--- config.mk ---
export PLATFORM = asap7
export DESIGN_NAME = i2c_cmd_sequencer
export DESIGN_NICKNAME = d
export VERILOG_FILES = /design/src/rtl/i2c_seq_pkg.sv /design/src/rtl/i2c_rr_arbiter.sv /design/src/rtl/i2c_cmd_sequencer.sv
export SDC_FILE = /design/constraint.sdc
export NUM_CORES = 1
export LEC_CHECK = 0
export BUFFER_PORTS_ARGS = -buffer_cell BUFx2_ASAP7_75t_R
export CORE_MARGIN = 1
export CORE_UTILIZATION = 54
export CORNER = WC
export DETAILED_ROUTE_END_ITERATION = 6
export MAX_ROUTING_LAYER = M5
export PLACE_DENSITY = 0.83
export SLEW_MARGIN = 20
export SYNTH_ARGS = -nofsm -noshare
export SYNTH_HDL_FRONTEND = slang
export SYNTH_SLANG_ARGS = --single-unit
--- constraint.sdc ---
# times in ps, capacitances in fF
create_clock -name clk_i -period 620 [get_ports clk_i]
set_input_delay 62 -clock clk_i [delete_from_list [all_inputs] [get_ports clk_i]]
set_output_delay 62 -clock clk_i [all_outputs]
set_load 3 [all_outputs]
--- src/rtl/i2c_seq_pkg.sv ---
// ----------------------------------------------------------------------------
// i2c_seq_pkg
// Shared types for the I2C command sequencer: engine opcodes, engine response
// codes, completion status reported to requesters, sequencer FSM states and
// the fixed field widths of a transaction descriptor.
// ----------------------------------------------------------------------------
package i2c_seq_pkg;

    localparam int BUS_W  = 4;
    localparam int ADDR_W = 7;

    typedef enum logic [2:0] {
        OP_SET_BUS  = 3'd0,
        OP_START    = 3'd1,
        OP_STOP     = 3'd2,
        OP_WRITE    = 3'd3,
        OP_READ_ACK = 3'd4,
        OP_READ_NAK = 3'd5
    } cmd_op_e;

    typedef enum logic [1:0] {
        RSP_DONE     = 2'd0,
        RSP_NAK      = 2'd1,
        RSP_ARB_LOST = 2'd2,
        RSP_ERR      = 2'd3
    } rsp_status_e;

    typedef enum logic [1:0] {
        CPL_OK       = 2'd0,
        CPL_NAK      = 2'd1,
        CPL_ARB_LOST = 2'd2,
        CPL_TIMEOUT  = 2'd3
    } cpl_status_e;

    typedef enum logic [2:0] {
        ST_IDLE    = 3'd0,
        ST_SET_BUS = 3'd1,
        ST_START   = 3'd2,
        ST_ADDR    = 3'd3,
        ST_XFER    = 3'd4,
        ST_STOP    = 3'd5,
        ST_DONE    = 3'd6
    } seq_state_e;

    // Address byte on the wire: 7-bit slave address followed by the R/W bit.
    function automatic logic [7:0] addr_byte(input logic [ADDR_W-1:0] addr, input logic rw);
        return {addr, rw};
    endfunction

    // The final byte of a read is NAKed so the slave releases the bus.
    function automatic cmd_op_e read_op(input logic last);
        return last ? OP_READ_NAK : OP_READ_ACK;
    endfunction

endpackage

--- src/rtl/i2c_rr_arbiter.sv ---
// ----------------------------------------------------------------------------
// i2c_rr_arbiter
// Combinational round-robin pick: returns the first asserted request found
// searching upward from ptr_i, wrapping past NUM_REQ-1 back to 0.
// Ports:
//   req_i    - request vector
//   ptr_i    - index with highest priority this round
//   valid_o  - at least one request present
//   idx_o    - index of the chosen requester
// ----------------------------------------------------------------------------
module i2c_rr_arbiter #(
    parameter int NUM_REQ = 4,
    parameter int IDX_W   = 2
) (
    input  logic [NUM_REQ-1:0] req_i,
    input  logic [IDX_W-1:0]   ptr_i,
    output logic               valid_o,
    output logic [IDX_W-1:0]   idx_o
);

    int               k_s;
    logic [IDX_W-1:0] w_k;

    // Scan from the pointer; the first hit wins and later hits are masked.
    always_comb begin
        valid_o = 1'b0;
        idx_o   = '0;
        k_s     = 0;
        w_k     = '0;
        for (int i = 0; i < NUM_REQ; i++) begin
            k_s = int'(ptr_i) + i;
            if (k_s >= NUM_REQ) begin
                k_s = k_s - NUM_REQ;
            end else begin
                k_s = k_s;
            end
            w_k = IDX_W'(k_s);
            if (!valid_o && req_i[w_k]) begin
                valid_o = 1'b1;
                idx_o   = w_k;
            end else begin
                valid_o = valid_o;
            end
        end
    end

endmodule

--- src/rtl/i2c_cmd_sequencer.sv ---
// ----------------------------------------------------------------------------
// i2c_cmd_sequencer
// Arbitrates NUM_REQ requesters onto one I2CMB byte-command engine and expands
// each granted descriptor into SET_BUS, START, WRITE(addr), data bytes, STOP.
// One command is outstanding at a time; every command waits for a response.
//
// Ports:
//   clk_i / rst_n_i             clock, asynchronous active-low reset
//   req_*_i                     per-requester request level and descriptor
//   gnt_o                       one-hot grant, held until done
//   wr_valid_i/wr_data_i/wr_ready_o   write byte stream from granted requester
//   rd_valid_o/rd_data_o        read byte pulses to granted requester
//   done_o/status_o             completion pulse and OK/NAK/ARB_LOST/TIMEOUT
//   cmd_*                       command port to the engine (valid/ready)
//   rsp_*                       response port from the engine
//
// Build option: define I2C_SEQ_TIMEOUT_EN to add a response watchdog that
// ends the transaction with TIMEOUT after TO_CYCLES cycles in a WAIT phase.
// ----------------------------------------------------------------------------
module i2c_cmd_sequencer
    import i2c_seq_pkg::*;
#(
    parameter int NUM_REQ   = 4,
    parameter int LEN_W     = 8,
    parameter int TO_CYCLES = 4096
) (
    input  logic                     clk_i,
    input  logic                     rst_n_i,
    input  logic [NUM_REQ-1:0]       req_i,
    input  logic [NUM_REQ*BUS_W-1:0] req_bus_i,
    input  logic [NUM_REQ*ADDR_W-1:0] req_addr_i,
    input  logic [NUM_REQ-1:0]       req_rw_i,
    input  logic [NUM_REQ*LEN_W-1:0] req_len_i,
    output logic [NUM_REQ-1:0]       gnt_o,
    input  logic                     wr_valid_i,
    input  logic [7:0]               wr_data_i,
    output logic                     wr_ready_o,
    output logic                     rd_valid_o,
    output logic [7:0]               rd_data_o,
    output logic                     done_o,
    output logic [1:0]               status_o,
    output logic                     cmd_valid_o,
    input  logic                     cmd_ready_i,
    output logic [2:0]               cmd_op_o,
    output logic [7:0]               cmd_data_o,
    input  logic                     rsp_valid_i,
    input  logic [1:0]               rsp_status_i,
    input  logic [7:0]               rsp_data_i
);

    localparam int IDX_W = (NUM_REQ > 1) ? $clog2(NUM_REQ) : 1;

    // Per-requester descriptor fields split out of the packed ports.
    logic [BUS_W-1:0]  w_bus  [NUM_REQ];
    logic [ADDR_W-1:0] w_addr [NUM_REQ];
    logic [LEN_W-1:0]  w_len  [NUM_REQ];

    for (genvar g = 0; g < NUM_REQ; g++) begin : g_desc
        assign w_bus[g]  = req_bus_i[g*BUS_W +: BUS_W];
        assign w_addr[g] = req_addr_i[g*ADDR_W +: ADDR_W];
        assign w_len[g]  = req_len_i[g*LEN_W +: LEN_W];
    end

    seq_state_e        r_state;
    logic              r_wait;
    logic [IDX_W-1:0]  r_ptr;
    logic [IDX_W-1:0]  r_idx;
    logic [ADDR_W-1:0] r_addr;
    logic              r_rw;
    logic [LEN_W-1:0]  r_cnt;
    cpl_status_e       r_cpl;

    logic [NUM_REQ-1:0] r_gnt;
    logic               r_wr_ready;
    logic               r_rd_valid;
    logic [7:0]         r_rd_data;
    logic               r_done;
    cpl_status_e        r_status;
    logic               r_cmd_valid;
    cmd_op_e            r_cmd_op;
    logic [7:0]         r_cmd_data;

    logic              w_arb_valid;
    logic [IDX_W-1:0]  w_arb_idx;
    rsp_status_e       w_rsp;
    logic              w_cnt_zero;
    logic              w_cnt_one;
    logic              w_cnt_two;
    logic [IDX_W-1:0]  w_ptr_next;
    logic              w_timeout;

    i2c_rr_arbiter #(
        .NUM_REQ (NUM_REQ),
        .IDX_W   (IDX_W)
    ) u_arb (
        .req_i   (req_i),
        .ptr_i   (r_ptr),
        .valid_o (w_arb_valid),
        .idx_o   (w_arb_idx)
    );

    assign w_rsp      = rsp_status_e'(rsp_status_i);
    assign w_cnt_zero = (r_cnt == '0);
    assign w_cnt_one  = (r_cnt == LEN_W'(1));
    assign w_cnt_two  = (r_cnt == LEN_W'(2));
    assign w_ptr_next = (r_idx == IDX_W'(NUM_REQ - 1)) ? '0 : r_idx + IDX_W'(1);

`ifdef I2C_SEQ_TIMEOUT_EN
    localparam int TO_W = $clog2(TO_CYCLES + 1);
    logic [TO_W-1:0] r_to_cnt;

    // Watchdog: counts cycles spent in a WAIT phase, restarts on any response.
    always_ff @(posedge clk_i or negedge rst_n_i) begin
        if (!rst_n_i) begin
            r_to_cnt <= '0;
        end else if (!r_wait || rsp_valid_i) begin
            r_to_cnt <= '0;
        end else begin
            r_to_cnt <= r_to_cnt + TO_W'(1);
        end
    end

    assign w_timeout = r_wait && !rsp_valid_i && (r_to_cnt == TO_W'(TO_CYCLES - 1));
`else
    assign w_timeout = 1'b0;
`endif

    // Sequencer FSM: arbitration, command issue/wait, response handling, outputs.
    always_ff @(posedge clk_i or negedge rst_n_i) begin
        if (!rst_n_i) begin
            r_state     <= ST_IDLE;
            r_wait      <= 1'b0;
            r_ptr       <= '0;
            r_idx       <= '0;
            r_addr      <= '0;
            r_rw        <= 1'b0;
            r_cnt       <= '0;
            r_cpl       <= CPL_OK;
            r_gnt       <= '0;
            r_wr_ready  <= 1'b0;
            r_rd_valid  <= 1'b0;
            r_rd_data   <= 8'h00;
            r_done      <= 1'b0;
            r_status    <= CPL_OK;
            r_cmd_valid <= 1'b0;
            r_cmd_op    <= OP_SET_BUS;
            r_cmd_data  <= 8'h00;
        end else begin
            r_wr_ready <= 1'b0;
            r_rd_valid <= 1'b0;
            r_done     <= 1'b0;
            case (r_state)
                ST_IDLE: begin
                    if (w_arb_valid) begin
                        r_idx       <= w_arb_idx;
                        r_addr      <= w_addr[w_arb_idx];
                        r_rw        <= req_rw_i[w_arb_idx];
                        r_cnt       <= w_len[w_arb_idx];
                        r_cpl       <= CPL_OK;
                        r_gnt       <= {{(NUM_REQ-1){1'b0}}, 1'b1} << w_arb_idx;
                        r_wait      <= 1'b0;
                        r_state     <= ST_SET_BUS;
                        r_cmd_valid <= 1'b1;
                        r_cmd_op    <= OP_SET_BUS;
                        r_cmd_data  <= {4'b0000, w_bus[w_arb_idx]};
                    end
                end

                ST_SET_BUS, ST_START, ST_ADDR, ST_XFER, ST_STOP: begin
                    if (!r_wait) begin
                        if (r_cmd_valid) begin
                            if (cmd_ready_i) begin
                                r_cmd_valid <= 1'b0;
                                r_wait      <= 1'b1;
                            end
                        end else if (wr_valid_i) begin
                            // Write-data fetch: only reachable in XFER of a write.
                            r_wr_ready  <= 1'b1;
                            r_cmd_valid <= 1'b1;
                            r_cmd_op    <= OP_WRITE;
                            r_cmd_data  <= wr_data_i;
                        end
                    end else if (rsp_valid_i) begin
                        r_wait <= 1'b0;
                        if (w_rsp == RSP_ARB_LOST || w_rsp == RSP_ERR) begin
                            // Bus no longer ours: a STOP would be meaningless.
                            r_cpl   <= CPL_ARB_LOST;
                            r_state <= ST_DONE;
                        end else if (r_state == ST_STOP) begin
                            r_state <= ST_DONE;
                        end else if (w_rsp == RSP_NAK) begin
                            r_cpl       <= CPL_NAK;
                            r_state     <= ST_STOP;
                            r_cmd_valid <= 1'b1;
                            r_cmd_op    <= OP_STOP;
                            r_cmd_data  <= 8'h00;
                        end else begin
                            case (r_state)
                                ST_SET_BUS: begin
                                    r_state     <= ST_START;
                                    r_cmd_valid <= 1'b1;
                                    r_cmd_op    <= OP_START;
                                    r_cmd_data  <= 8'h00;
                                end
                                ST_START: begin
                                    r_state     <= ST_ADDR;
                                    r_cmd_valid <= 1'b1;
                                    r_cmd_op    <= OP_WRITE;
                                    r_cmd_data  <= addr_byte(r_addr, r_rw);
                                end
                                ST_ADDR: begin
                                    if (w_cnt_zero) begin
                                        // Address probe: no data phase.
                                        r_state     <= ST_STOP;
                                        r_cmd_valid <= 1'b1;
                                        r_cmd_op    <= OP_STOP;
                                        r_cmd_data  <= 8'h00;
                                    end else if (r_rw) begin
                                        r_state     <= ST_XFER;
                                        r_cmd_valid <= 1'b1;
                                        r_cmd_op    <= read_op(w_cnt_one);
                                        r_cmd_data  <= 8'h00;
                                    end else begin
                                        // Writes enter XFER idle and fetch a byte first.
                                        r_state <= ST_XFER;
                                    end
                                end
                                ST_XFER: begin
                                    r_cnt <= r_cnt - LEN_W'(1);
                                    if (r_rw) begin
                                        r_rd_valid <= 1'b1;
                                        r_rd_data  <= rsp_data_i;
                                    end
                                    if (w_cnt_one) begin
                                        r_state     <= ST_STOP;
                                        r_cmd_valid <= 1'b1;
                                        r_cmd_op    <= OP_STOP;
                                        r_cmd_data  <= 8'h00;
                                    end else if (r_rw) begin
                                        r_cmd_valid <= 1'b1;
                                        r_cmd_op    <= read_op(w_cnt_two);
                                        r_cmd_data  <= 8'h00;
                                    end
                                end
                                default: begin
                                    r_state <= ST_DONE;
                                end
                            endcase
                        end
                    end else if (w_timeout) begin
                        r_wait  <= 1'b0;
                        r_cpl   <= CPL_TIMEOUT;
                        r_state <= ST_DONE;
                    end
                end

                ST_DONE: begin
                    r_done   <= 1'b1;
                    r_status <= r_cpl;
                    r_gnt    <= '0;
                    r_ptr    <= w_ptr_next;
                    r_state  <= ST_IDLE;
                end

                default: begin
                    r_state     <= ST_IDLE;
                    r_wait      <= 1'b0;
                    r_gnt       <= '0;
                    r_cmd_valid <= 1'b0;
                end
            endcase
        end
    end

    assign gnt_o       = r_gnt;
    assign wr_ready_o  = r_wr_ready;
    assign rd_valid_o  = r_rd_valid;
    assign rd_data_o   = r_rd_data;
    assign done_o      = r_done;
    assign status_o    = r_status;
    assign cmd_valid_o = r_cmd_valid;
    assign cmd_op_o    = r_cmd_op;
    assign cmd_data_o  = r_cmd_data;

endmodule

# Word level (Yosys, flattened, before mapping)
# Index checks and enable logic that the tools add are counted.
[word_totals]
inputBits = 107
word_cells = 216
output_inout_bits = 29
regBits = 55
[op_classes]
n_eq_ne = 31
reduce_logical = 22
bitwise_logic = 6
n_shift = 1
add_sub_neg = 9
order_cmp = 10
n_mux = 120
[op_table]
columns = ["operator", "n"]
rows = [
  ["two-way mux 8 bit", 20],
  ["two-way mux 3 bit", 19],
  ["two-way mux 1 bit", 41],
  ["case mux 8 bit (2 select lines)", 2],
  ["case mux 8 bit (4 select lines)", 1],
  ["two-way mux 2 bit", 15],
  ["inequality test 6 bit, second input constant", 4],
  ["case mux 3 bit (4 select lines)", 2],
  ["AND reduction 8 bit", 3],
  ["inequality test 3 bit, second input constant", 7],
  ["binary-select mux 8 bit (select 2 bit)", 1],
  ["less-than comparator 2 x 3 -> 1 bit, second input constant", 5],
  ["binary-select mux 7 bit (select 2 bit)", 1],
  ["two-way mux 7 bit", 2],
  ["greater-or-equal comparator 3 bit, second input constant", 4],
  ["two-way mux 4 bit", 3],
  ["inequality test 2 bit, second input constant", 6],
  ["case mux 3 bit (2 select lines)", 2],
  ["AND reduction 6 bit", 2],
  ["binary-select mux 1 bit (select 2 bit)", 5],
  ["AND reduction 10 bit", 1],
  ["equality test 3 bit, second input constant", 3],
  ["case mux 1 bit (3 select lines)", 3],
  ["binary-select mux 4 bit (select 2 bit)", 1],
  ["29 further kinds", 46],
]

# Longest topological paths before layout
# Gate-level depths: netlist of run 1.
[logic_depth]
ltp_word = 20
ltp_mapped = 9
ltp_nobuf = 6

# Hierarchy
# From an unflattened synthesis of run 1, not the netlist that was laid out.
[hier_totals]
cells_unflattened = 479
area_unflattened_um2 = 59.034
[modules_own_cells]
columns = ["mod", "seq_area_each_um2", "cells_each", "area_per_inst_um2", "n_inst"]
rows = [
  ["i2c_cmd_sequencer", 20.849, 466, 57.839, 1],
  ["i2c_rr_arbiter", 0.000, 13, 1.196, 1],
]

# Least setup slack after synthesis of run 1
# No wires, ideal clock.
[synth_path]
kind = "reg-to-reg"
startpoint = "register r_state[2]"
endpoint = "register r_cmd_data[1] (netlist: cmd_data_o[1])"
setup_ps = 35.9
t_required_ps = 584.1
path_buffers = 2
synth_period_minus_slack_ps = 453.6
arrival_ps = 417.7
path_stages_with_launch = 9
slack_ps = 166.4
path_cell_list = "DFFASRHQNx1 -> INVx1 -> BUFx3 -> OR3x1 -> OR2x2 -> OAI21x1 -> AO21x1 -> BUFx3 -> AO221x1"
[synth_via]
elab_chain_len = 8
elab_cells_between_ends = 23
cone_classes = "12 x eq/ne; 7 x mux; 4 x reduce/logical"
[synth_lines]
columns = ["item", "line", "source"]
rows = [
  ["from (decl)", "i2c_cmd_sequencer.sv:64", "seq_state_e r_state;"],
  ["from (signal assigned)", "i2c_cmd_sequencer.sv:131", "r_state <= ST_IDLE;"],
  ["from (signal assigned)", "i2c_cmd_sequencer.sv:162", "r_state <= ST_SET_BUS;"],
  ["from (signal assigned)", "i2c_cmd_sequencer.sv:188", "r_state <= ST_DONE;"],
  ["equality test 3 bit (tied with other cells)", "i2c_cmd_sequencer.sv:152, i2c_cmd_sequencer.sv:198", ""],
  ["case mux 8 bit (4 select lines)", "i2c_cmd_sequencer.sv:198", "case (r_state)"],
  ["two-way mux 8 bit", "i2c_cmd_sequencer.sv:191", "end else if (w_rsp == RSP_NAK) begin"],
  ["two-way mux 8 bit", "i2c_cmd_sequencer.sv:189", "end else if (r_state == ST_STOP) begin"],
  ["two-way mux 8 bit", "i2c_cmd_sequencer.sv:185", "if (w_rsp == RSP_ARB_LOST || w_rsp == RSP_ERR) begin"],
  ["two-way mux 8 bit", "i2c_cmd_sequencer.sv:183", "end else if (rsp_valid_i) begin"],
  ["two-way mux 8 bit", "i2c_cmd_sequencer.sv:170", "if (!r_wait) begin"],
  ["case mux 8 bit (2 select lines)", "i2c_cmd_sequencer.sv:152", "case (r_state)"],
  ["to (signal assigned)", "i2c_cmd_sequencer.sv:165", "r_cmd_data <= {4'b0000, w_bus[w_arb_idx]};"],
  ["to (signal assigned)", "i2c_cmd_sequencer.sv:181", "r_cmd_data <= wr_data_i;"],
  ["to (signal assigned)", "i2c_cmd_sequencer.sv:209", "r_cmd_data <= addr_byte(r_addr, r_rw);"],
  ["to (decl)", "i2c_cmd_sequencer.sv:81", "logic [7:0] r_cmd_data;"],
]
# Several ways; a longest one is shown, not always the timed one. The select of a mux whose other input is x is not followed.
# A chain may end at the register's enable or synchronous reset.

# Worst setup path in the final report of run 1
[layout_path]
startpoint = "register r_state[2]"
endpoint = "register r_cnt[6]"
[layout_via]
elab_chain_len = 4
elab_cells_between_ends = 17
cone_classes = "12 x eq/ne; 1 x mux; 4 x reduce/logical"
[layout_lines]
columns = ["item", "line", "source"]
rows = [
  ["equality test 3 bit (tied with other cells)", "i2c_cmd_sequencer.sv:152, i2c_cmd_sequencer.sv:189", ""],
  ["OR reduction 5 bit", "i2c_cmd_sequencer.sv:152", ""],
  ["inequality test 2 bit (no source line) or nonzero test 2 bit (tied branches)", "--", ""],
  ["AND reduction 8 bit (no source line)", "--", ""],
  ["to (signal assigned)", "i2c_cmd_sequencer.sv:158", "r_cnt <= w_len[w_arb_idx];"],
  ["to (signal assigned)", "i2c_cmd_sequencer.sv:229", "r_cnt <= r_cnt - LEN_W'(1);"],
  ["to (decl)", "i2c_cmd_sequencer.sv:70", "logic [LEN_W-1:0] r_cnt;"],
]
# Several ways; a longest one is shown, not always the timed one.

==> impl_metrics.toml, run 1 <==
[outcome]
outcome = "finished clean"

[worst_setup_path]
critPathLaunchType = "flop"
cpPeakStageDelay_ps = 167
crit_fanout = 11
crit_top_cell = "AND3x1"
cp_num_buf_inv = 2
crit_arrival_ps = 643
crit_family = "flip-flops"
crit_type = "flop to flop"
cp_slowest_cell = "DFFASRHQNx1"
end_kind = "flop"
required_ps = 698
crit_chain = "INVx1 -> AO221x1 -> AND3x1 -> BUFx3 -> AND3x1 -> OR2x2 -> AO21x1"

[logic_synthesis]
netlist.area_leader.share_pct = 35.0
synthTopCellsByCount = "60 x INVx1, 55 x DFFASRHQNx1, 52 x AO21x1, 38 x OA211x2, 26 x BUFx2"
synth-seq-cells = 55
syn_area_um2 = 59.6
async_reset_ff_share_pct = 100
synthCells = 449
netlist.top_cell.by_area = "DFFASRHQNx1"
synth-main-ff-cell = "DFFASRHQNx1"
synth_cell_type_count = 37
yosysWarnings = 1
synth_seq_area_share_pct = 35.0
synth_most_common_cell = "INVx1"
syn_area_per_cell_um2 = 0.133
synth.top_cells.by_area = "DFFASRHQNx1 35%, AO21x1 7.6%, OA211x2 7.4%, INVx1 4.4%, NOR2x1 3.5%"

[place]
post_dp_cell_area_um2 = 71.5
place_ws_ps = 65.8
dpl.hpwl_um = 1100
io_buffers = 135
gp_congestion = 0.673
dp_cells = 684

[sta]
whs_ps = 7.95
setup_violations = 0
rsz0062_at_grt = "false"
fin_ws_ps = 54.7
period_needed_ps = 565
fmax_mhz = 1770
relSlewSlack_pct = 44.7
tns_ps = 0
fin_crit_sh_pct = 91.2
worst_pin_slew_ps = 177
final_hold_viol_count = 0
slew_viol_final = 0
fin_worst_skew_ps = 13.3

[global_route]
grt_use_m3_pct = 22.0
grt_max_degree = 56
grt_use_m2_pct = 24.1
grt.overflow.total = 0
first_global_vias = 4934
grt_pass1_wl_um = 2220
grt_usage_pct = 14.2
grt_util_m4_pct = 3.18
grt-busiest-layer = "M2"

[route]
route.detailed.drc = 0
final_antenna_net_count = 0
drtPass1Iterations = 4
vias_per_cell = 7.28
num_vias = 5131
totalWireLength_um = 1410
drtIter0Drc = 148
wire_per_inst_um = 2.00

[power_and_ir_drop]
total_power_mw = 0.548
max-vdd-ir-drop_v = 0.00370
p_leak_nw = 691
powerDensity_nw_per_um2 = 7460

[cells_and_area]
n_antenna_cell = 0
drive_above_1_share_pct = 42.4
post-route-util_pct = 68.3
nNetsFinal = 735
instances_no_fill = 705
syn_to_final_growth_pct = 23.1
fin_area_um2 = 73.4

[cts]
postCtsSetupBuffers = 0
cts.sinks = 55
cts.repair.resized = 0
h-tree-depth = 2
cts-buffers-inserted = 5
path_clk_slew_ps = 84
cts_tree = "built"
clk_path_buf_depth = 2
clk_latency_ps = 94
clockRootBuffer = "BUFx2"

[run]
maxCapViolCount = 0

[worst_hold_path]
min_path_type = "primary input to flop"

[floorplan]
fp.dieW_um = 12.5
core_area_um2 = 107
io_pins = 136
rows = 38
die_h_um = 12.5
dieArea_um2 = 156
start_util_pct = 55.5
## registers in the layout (all words and copies together) (netlist names), 2 cells and up
name / count
r_state: 3
rd_data_o: 8
cmd_data_o: 8
r_cpl: 2
r_cnt: 8
cmd_op_o: 3
r_addr: 7
gnt_o: 4
r_ptr: 2
status_o: 2
r_idx: 2
## layer usage
metal	vias up	wire length, µm	share of wire [%]
M7	-	0	0
M6	0	0	0
M5	0	111	7.9
M4	96	159	11
M3	410	672	48
M2	2703	468	33
M1	1922	-	-
## tightest hold or removal path: cells and delay by family
| kind | cells | cell delay (ps) |
|---|---|---|
| buffers and inverters | 2 | 40 |
| AND/OR/NAND/NOR | 1 | 29 |
| AO/OA/AOI/OAI | 1 | 11 |
## where the power goes
part	total (mW)	switching, mW	internal [mW]
Clock	0.0375	0.0281	0.00935
Combinational	0.349	0.182	0.166
Sequential	0.162	0.0311	0.130
## path summary, 6_finish.rpt
kind / cells past startpoint / slack (ps) / end / startpoint
worst max-delay path: 7 / 55 / r_cnt[6]$_DFFE_PN0P_ / r_state[2]$_DFFE_PN0P_
worst min-delay path: 4 / 8 / r_wait$_DFFE_PN0P_ / cmd_ready_i
worst max register to register: 7 / 55 / r_cnt[6]$_DFFE_PN0P_ / r_state[2]$_DFFE_PN0P_
worst min register to register: 1 / 81 / cmd_op_o[2]$_DFFE_PN0P_ / cmd_op_o[2]$_DFFE_PN0P_
max in group asynchronous: 5 / 521 / r_state[1]$_DFFE_PN0P_ / rst_n_i
min in group asynchronous: 4 / 13 / r_cnt[6]$_DFFE_PN0P_ / rst_n_i
## cells by family after synthesis
logic type,count (synthesis),synth area share (%)
compound gates,186,37.6
buf+inv,101,10.3
simple gates,101,15.9
flops,55,35.0
xor+xnor,3,0.807
fa+ha+maj,2,0.440
other cells,1,0.0733
## final cells by class
class	count	area (µm²)
Clock buffer	5	0.365
Clock inverter	3	0.292
Fill cell	568	34.0
Inverter	62	2.74
Multi-Input combinational cell	292	32.6
Sequential cell	55	20.8
Tap cell	76	2.22
Tie cell	55	2.41
Timing Repair Buffer	157	11.9
## cell usage in the layout, fill, tap and decap left out, types with 2 or more instances in the layout
master and n:
AND2x2 17, NOR2x1 24, BUFx3 3, AOI211x1 6, INVx1 60, AO22x1 14
AOI21x1 16, AND4x1 7, OR4x1 4, INVx5 2, AO222x2 8, OR2x2 6
BUFx12f 2, AO21x1 52, MAJx2 2, AO211x2 5, BUFx2 156, OR3x1 8
TIEHIx1 55, AND3x1 14, OAI21x1 11, AO221x1 8, OA31x2 4, OA211x2 38
NAND2x1 13, AO32x1 7, AND5x1 4, DFFASRHQNx1 55, OA21x2 14, INVx2 2
XOR2x2 2, AOI221x1 2
## timing repair
| action | in CTS | in global routing |
|---|---|---|
| setup endpoints to repair | 0 | 0 |
| endpoints found under the hold margin | 8 | 30 |
| hold buffers | 8 | 3 |
Power figures use the tool's default switching activity.
==> inputs of run 2 (changes only) <==
--- a/config.mk
+++ b/config.mk
@@ -5,13 +5,13 @@
 export SDC_FILE = /design/constraint.sdc
 export NUM_CORES = 1
 export LEC_CHECK = 0
-export BUFFER_PORTS_ARGS = -buffer_cell BUFx2_ASAP7_75t_R
 export CORE_MARGIN = 1
-export CORE_UTILIZATION = 54
+export CORE_UTILIZATION = 64
 export CORNER = WC
 export DETAILED_ROUTE_END_ITERATION = 6
+export DONT_BUFFER_PORTS = 1
 export MAX_ROUTING_LAYER = M5
-export PLACE_DENSITY = 0.83
+export PLACE_DENSITY = 0.82
 export SLEW_MARGIN = 20
 export SYNTH_ARGS = -nofsm -noshare
 export SYNTH_HDL_FRONTEND = slang
==> run 2 against run 1 <==
Net effect:
- die area fell by 13%
- clock power rose by 5.6%
- clock skew shrank 2.1 ps
- global-route usage grew 1.1 points
- flip-flop and latch count unchanged
- register-to-register slack improved by 9 ps
- largest cell class unchanged
- highest routed layer unchanged
==> impl_metrics.toml, run 2 (same netlist as run 1, synthesis figures left out) <==
[outcome]
outcome = "finished clean"

[place]
gp_congestion = 0.668
dpl.hpwl_um = 993
io_buffers = 0

[sta]
relSlewSlack_pct = 44.8
fin_crit_sh_pct = 89.7
rsz0062_at_grt = "false"
setup_violations = 0
period_needed_ps = 556
tns_ps = 0
slew_viol_final = 0
worst_pin_slew_ps = 177
fin_worst_skew_ps = 11.2
final_hold_viol_count = 0
fmax_mhz = 1800
whs_ps = 0.921

[route]
route.detailed.drc = 0
vias_per_cell = 7.78
totalWireLength_um = 1340
drtPass1Iterations = 4
wire_per_inst_um = 2.21
final_antenna_net_count = 0
drtIter0Drc = 149
num_vias = 4708

[worst_setup_path]
critPathLaunchType = "flop"
required_ps = 685
crit_type = "flop to flop"
crit_arrival_ps = 621
end_kind = "flop"
crit_fanout = 20

[cts]
path_clk_slew_ps = 77
h-tree-depth = 2
cts_tree = "built"
clockRootBuffer = "BUFx2"
clk_latency_ps = 90
cts.sinks = 55
clk_path_buf_depth = 2
cts-buffers-inserted = 5

[floorplan]
start_util_pct = 65.7
die_h_um = 11.7
rows = 35
dieArea_um2 = 136
core_area_um2 = 90.8
fp.dieW_um = 11.7
io_pins = 136

[power_and_ir_drop]
p_leak_nw = 591
p_sw_mw = 0.235
switching_share_pct = 44.0
power.internal_mw = 0.299
powerDensity_nw_per_um2 = 8070
max-vdd-ir-drop_v = 0.00320
seqPwrFrac_pct = 29.8
comb_power_share_pct = 62.8
p_clk_share_pct = 7.4

[global_route]
first_global_vias = 4377
grt.overflow.total = 0
grt_usage_pct = 15.3
grt_pass1_wl_um = 2100
grt_max_degree = 55

[run]
maxCapViolCount = 0

[cells_and_area]
drive_above_1_share_pct = 32.3
n_fill_cell = 463
final_common_cell = "BUFx2"
n_antenna_cell = 0
final_cell_mix = "65 x BUFx2, 60 x INVx1, 55 x DFFASRHQNx1, 55 x TIEHIx1, 52 x AO21x1"
syn_to_final_growth_pct = 11.1
nNetsFinal = 641
regArea_um2 = 20.8
multi_input_area_um2 = 32.6

[worst_hold_path]
min_path_type = "primary input to flop"
[run 2: changes by cell type in the layout (fill, tap and decap cells not counted), sizes merged]
cell	before	now
BUF	162	69
INV	65	64
[run 2: final timing paths]
check,startpoint,to,slack (ps),cells after the start
max,r_ptr[0]$_DFFE_PN0P_,r_addr[2]$_DFFE_PN0P_,64,7
max in group asynchronous,rst_n_i,r_addr[6]$_DFFE_PN0P_,502,5
min,req_len_i[8],r_cnt[0]$_DFFE_PN0P_,0.9,3
min reg2reg,cmd_op_o[0]$_DFFE_PN0P_,cmd_op_o[0]$_DFFE_PN0P_,81,1
max reg2reg,r_ptr[0]$_DFFE_PN0P_,r_addr[2]$_DFFE_PN0P_,64,7
min in group asynchronous,rst_n_i,r_addr[4]$_DFFE_PN0P_,18,4
[run 2: metrics by stage]
step           total power [mW]  utilization (%)  cells  worst slack, ps  cell area [µm²]
2_1_floorplan             0.467                -    503              166             62.0
3_3_place_gp              0.474             67.6    543             94.7             61.4
3_5_place_dp              0.480             67.6    543             81.0             61.4
4_1_cts                   0.530             72.1    594             68.5             65.4
5_1_grt                   0.556             72.9    605             45.7             66.3
6_report                  0.535             72.9    605             63.8             66.3
[run 2: repair_timing]
| action | in CTS | in global routing |
|---|---|---|
| hold buffers | 43 | 11 |
| endpoints found under the setup margin | 0 | 0 |
| setup buffers | 0 | 0 |
| endpoints found under the hold margin | 81 | 8 |
[run 2: layout make-up]
class	instances	share of cell area, %
timing repair buffer	63	7.31
clock buffer	6	0.858
sequential	55	31.5
tie	55	3.63
clock inverter	2	0.264
tap	70	3.08
multi-input combinational	292	49.3
inverter	62	4.14
[run 2: per-layer routing]
layer | global-route usage [%] | wire length, µm | vias to the layer above
M5 | 4.44 | 101 | 0
M7 | - | 0 | -
M4 | 3.04 | 171 | 85
M2 | 27.1 | 448 | 2499
M3 | 23.0 | 617 | 390
M6 | - | 0 | 0
M1 | - | - | 1734
[run 2: power by group through the flow]
stage / sequential (mW) / combinational [mW] / clock, mW
6_report: 0.160 / 0.335 / 0.0396
5_1_grt: 0.162 / 0.352 / 0.0423
4_1_cts: 0.159 / 0.330 / 0.0399
3_5_place_dp: 0.162 / 0.318 / 0
3_3_place_gp: 0.161 / 0.313 / 0
2_1_floorplan: 0.153 / 0.314 / 0
[run 2: worst max-delay path: stages, from the launching register on]
cell         delay (ps)
DFFASRHQNx1         135
NAND2x1              39
OA211x2              87
OA21x2              106
AND2x2               63
AO222x2              44
BUFx2                26
AO21x1               26
==> inputs of run 3 (changes only) <==
--- a/config.mk
+++ b/config.mk
@@ -10,8 +10,10 @@
 export CORNER = WC
 export DETAILED_ROUTE_END_ITERATION = 6
 export DONT_BUFFER_PORTS = 1
+export HOLD_SLACK_MARGIN = 15.0
 export MAX_ROUTING_LAYER = M5
 export PLACE_DENSITY = 0.82
+export REMOVE_ABC_BUFFERS = 1
 export SLEW_MARGIN = 20
 export SYNTH_ARGS = -nofsm -noshare
 export SYNTH_HDL_FRONTEND = slang
==> run 3 against run 2 <==
Net effect:
- combinational power up 8.1%
- sequential power about the same
- power grew 5.1%
- largest cell class unchanged
==> impl_metrics.toml, run 3 (same netlist as run 1, synthesis figures left out) <==
[place]
place_ws_ps = 83.1
io_buffers = 0
dpl.hpwl_um = 1000
gp_congestion = 0.638

[route]
wire_per_inst_um = 2.13
num_vias = 4897
drtIter0Drc = 162
route.detailed.drc = 0
totalWireLength_um = 1380
drtPass1Iterations = 4
final_antenna_net_count = 0
vias_per_cell = 7.59

[worst_setup_path]
end_kind = "flop"
crit_fanout = 11
required_ps = 689
ff2ff_setup_slack_ps = 31
critPathLaunchType = "flop"
crit_type = "flop to flop"
crit_arrival_ps = 658

[cts]
cts.sinks = 55
path_clk_slew_ps = 84
clockRootBuffer = "BUFx2"
clk_path_buf_depth = 2
cts-buffers-inserted = 5
h-tree-depth = 2
clk_latency_ps = 91
cts_tree = "built"

[sta]
slew_viol_final = 0
tns_ps = 0
whs_ps = 20.7
setup_violations = 0
final_hold_viol_count = 0
relSlewSlack_pct = 26.6
worst_pin_slew_ps = 235
fmax_mhz = 1700
fin_crit_sh_pct = 95.0
period_needed_ps = 589
rsz0062_at_grt = "false"
fin_ws_ps = 30.8
fin_worst_skew_ps = 10.7

[floorplan]
start_util_pct = 65.7
core_area_um2 = 90.8
dieArea_um2 = 136
fp.dieW_um = 11.7
rows = 35
die_h_um = 11.7
io_pins = 136

[cells_and_area]
n_antenna_cell = 0
final_common_cell = "BUFx2"
syn_to_final_growth_pct = 16.8
post-route-util_pct = 76.7
nNetsFinal = 681
final_cell_mix = "102 x BUFx2, 60 x INVx1, 55 x DFFASRHQNx1, 55 x TIEHIx1, 52 x AO21x1"
drive_above_1_share_pct = 37.0

[global_route]
grt.overflow.total = 0
first_global_vias = 4614
grt_util_m4_pct = 3.78
grt_max_degree = 56
grt-busiest-layer = "M2"
grt_usage_pct = 15.9
grt_pass1_wl_um = 2200
grt_use_m3_pct = 25.0
grt_use_m2_pct = 27.3

[worst_hold_path]
min_path_type = "primary input to flop"

[run]
maxCapViolCount = 0

[power_and_ir_drop]
max-vdd-ir-drop_v = 0.00288
p_leak_nw = 635
powerDensity_nw_per_um2 = 8070

[outcome]
outcome = "finished clean"
run 3: timing repair:
action	in CTS	in global routing
setup buffers	0	0
hold buffers	86	3
endpoints found under the hold margin	91	6
run 3: routing by layer:
metal	vias up	wire length, µm
M7	-	0
M4	73	198
M1	1814	-
M6	0	0
M3	457	670
M5	0	64
M2	2553	443
run 3: worst paths after layout:
kind,startpoint,to,cells after the start
worst max register to register,r_state[1]$_DFFE_PN0P_,cmd_data_o[3]$_DFFE_PN0P_,7
worst min-delay path,req_len_i[7],r_cnt[7]$_DFFE_PN0P_,3
worst min register to register,cmd_op_o[2]$_DFFE_PN0P_,cmd_op_o[2]$_DFFE_PN0P_,1
worst max-delay path,r_state[1]$_DFFE_PN0P_,cmd_data_o[3]$_DFFE_PN0P_,7
max in group asynchronous,rst_n_i,r_cpl[0]$_DFFE_PN0P_,4
min in group asynchronous,rst_n_i,r_cnt[3]$_DFFE_PN0P_,4
run 3: worst max-delay path, cell delays in order, from the launching register on:
cell	delay [ps]
DFFASRHQNx1	179
NOR2x2	71
OR2x2	51
AO221x1	59
NAND2x1	39
AO21x1	74
AO221x1	64
BUFx2	29
run 3: metrics by stage:
step / instance area, µm² / instances / power [mW]
detailed placement: 61.6 / 546 / 0.482
global route: 69.6 / 645 / 0.583
global placement: 61.6 / 546 / 0.476
finish: 69.6 / 645 / 0.562
floorplan: 58.6 / 464 / 0.436
CTS: 69.2 / 640 / 0.556
run 3: where the power goes:
part           internal [mW]  switching (mW)  leakage [nW]  total [mW]
registers              0.130          0.0315           134       0.162
logic                  0.175           0.186           492       0.362
clock network        0.00974          0.0286          9.91      0.0384
run 3: layout make-up:
cell class,instances,area (µm²)
Tie cell,55,2.41
Inverter,62,2.74
Timing Repair Buffer,103,7.89
Tap cell,70,2.04
Clock buffer,5,0.365
Multi-Input combinational cell,292,32.6
Clock inverter,3,0.729
Sequential cell,55,20.8
Fill cell,428,21.2
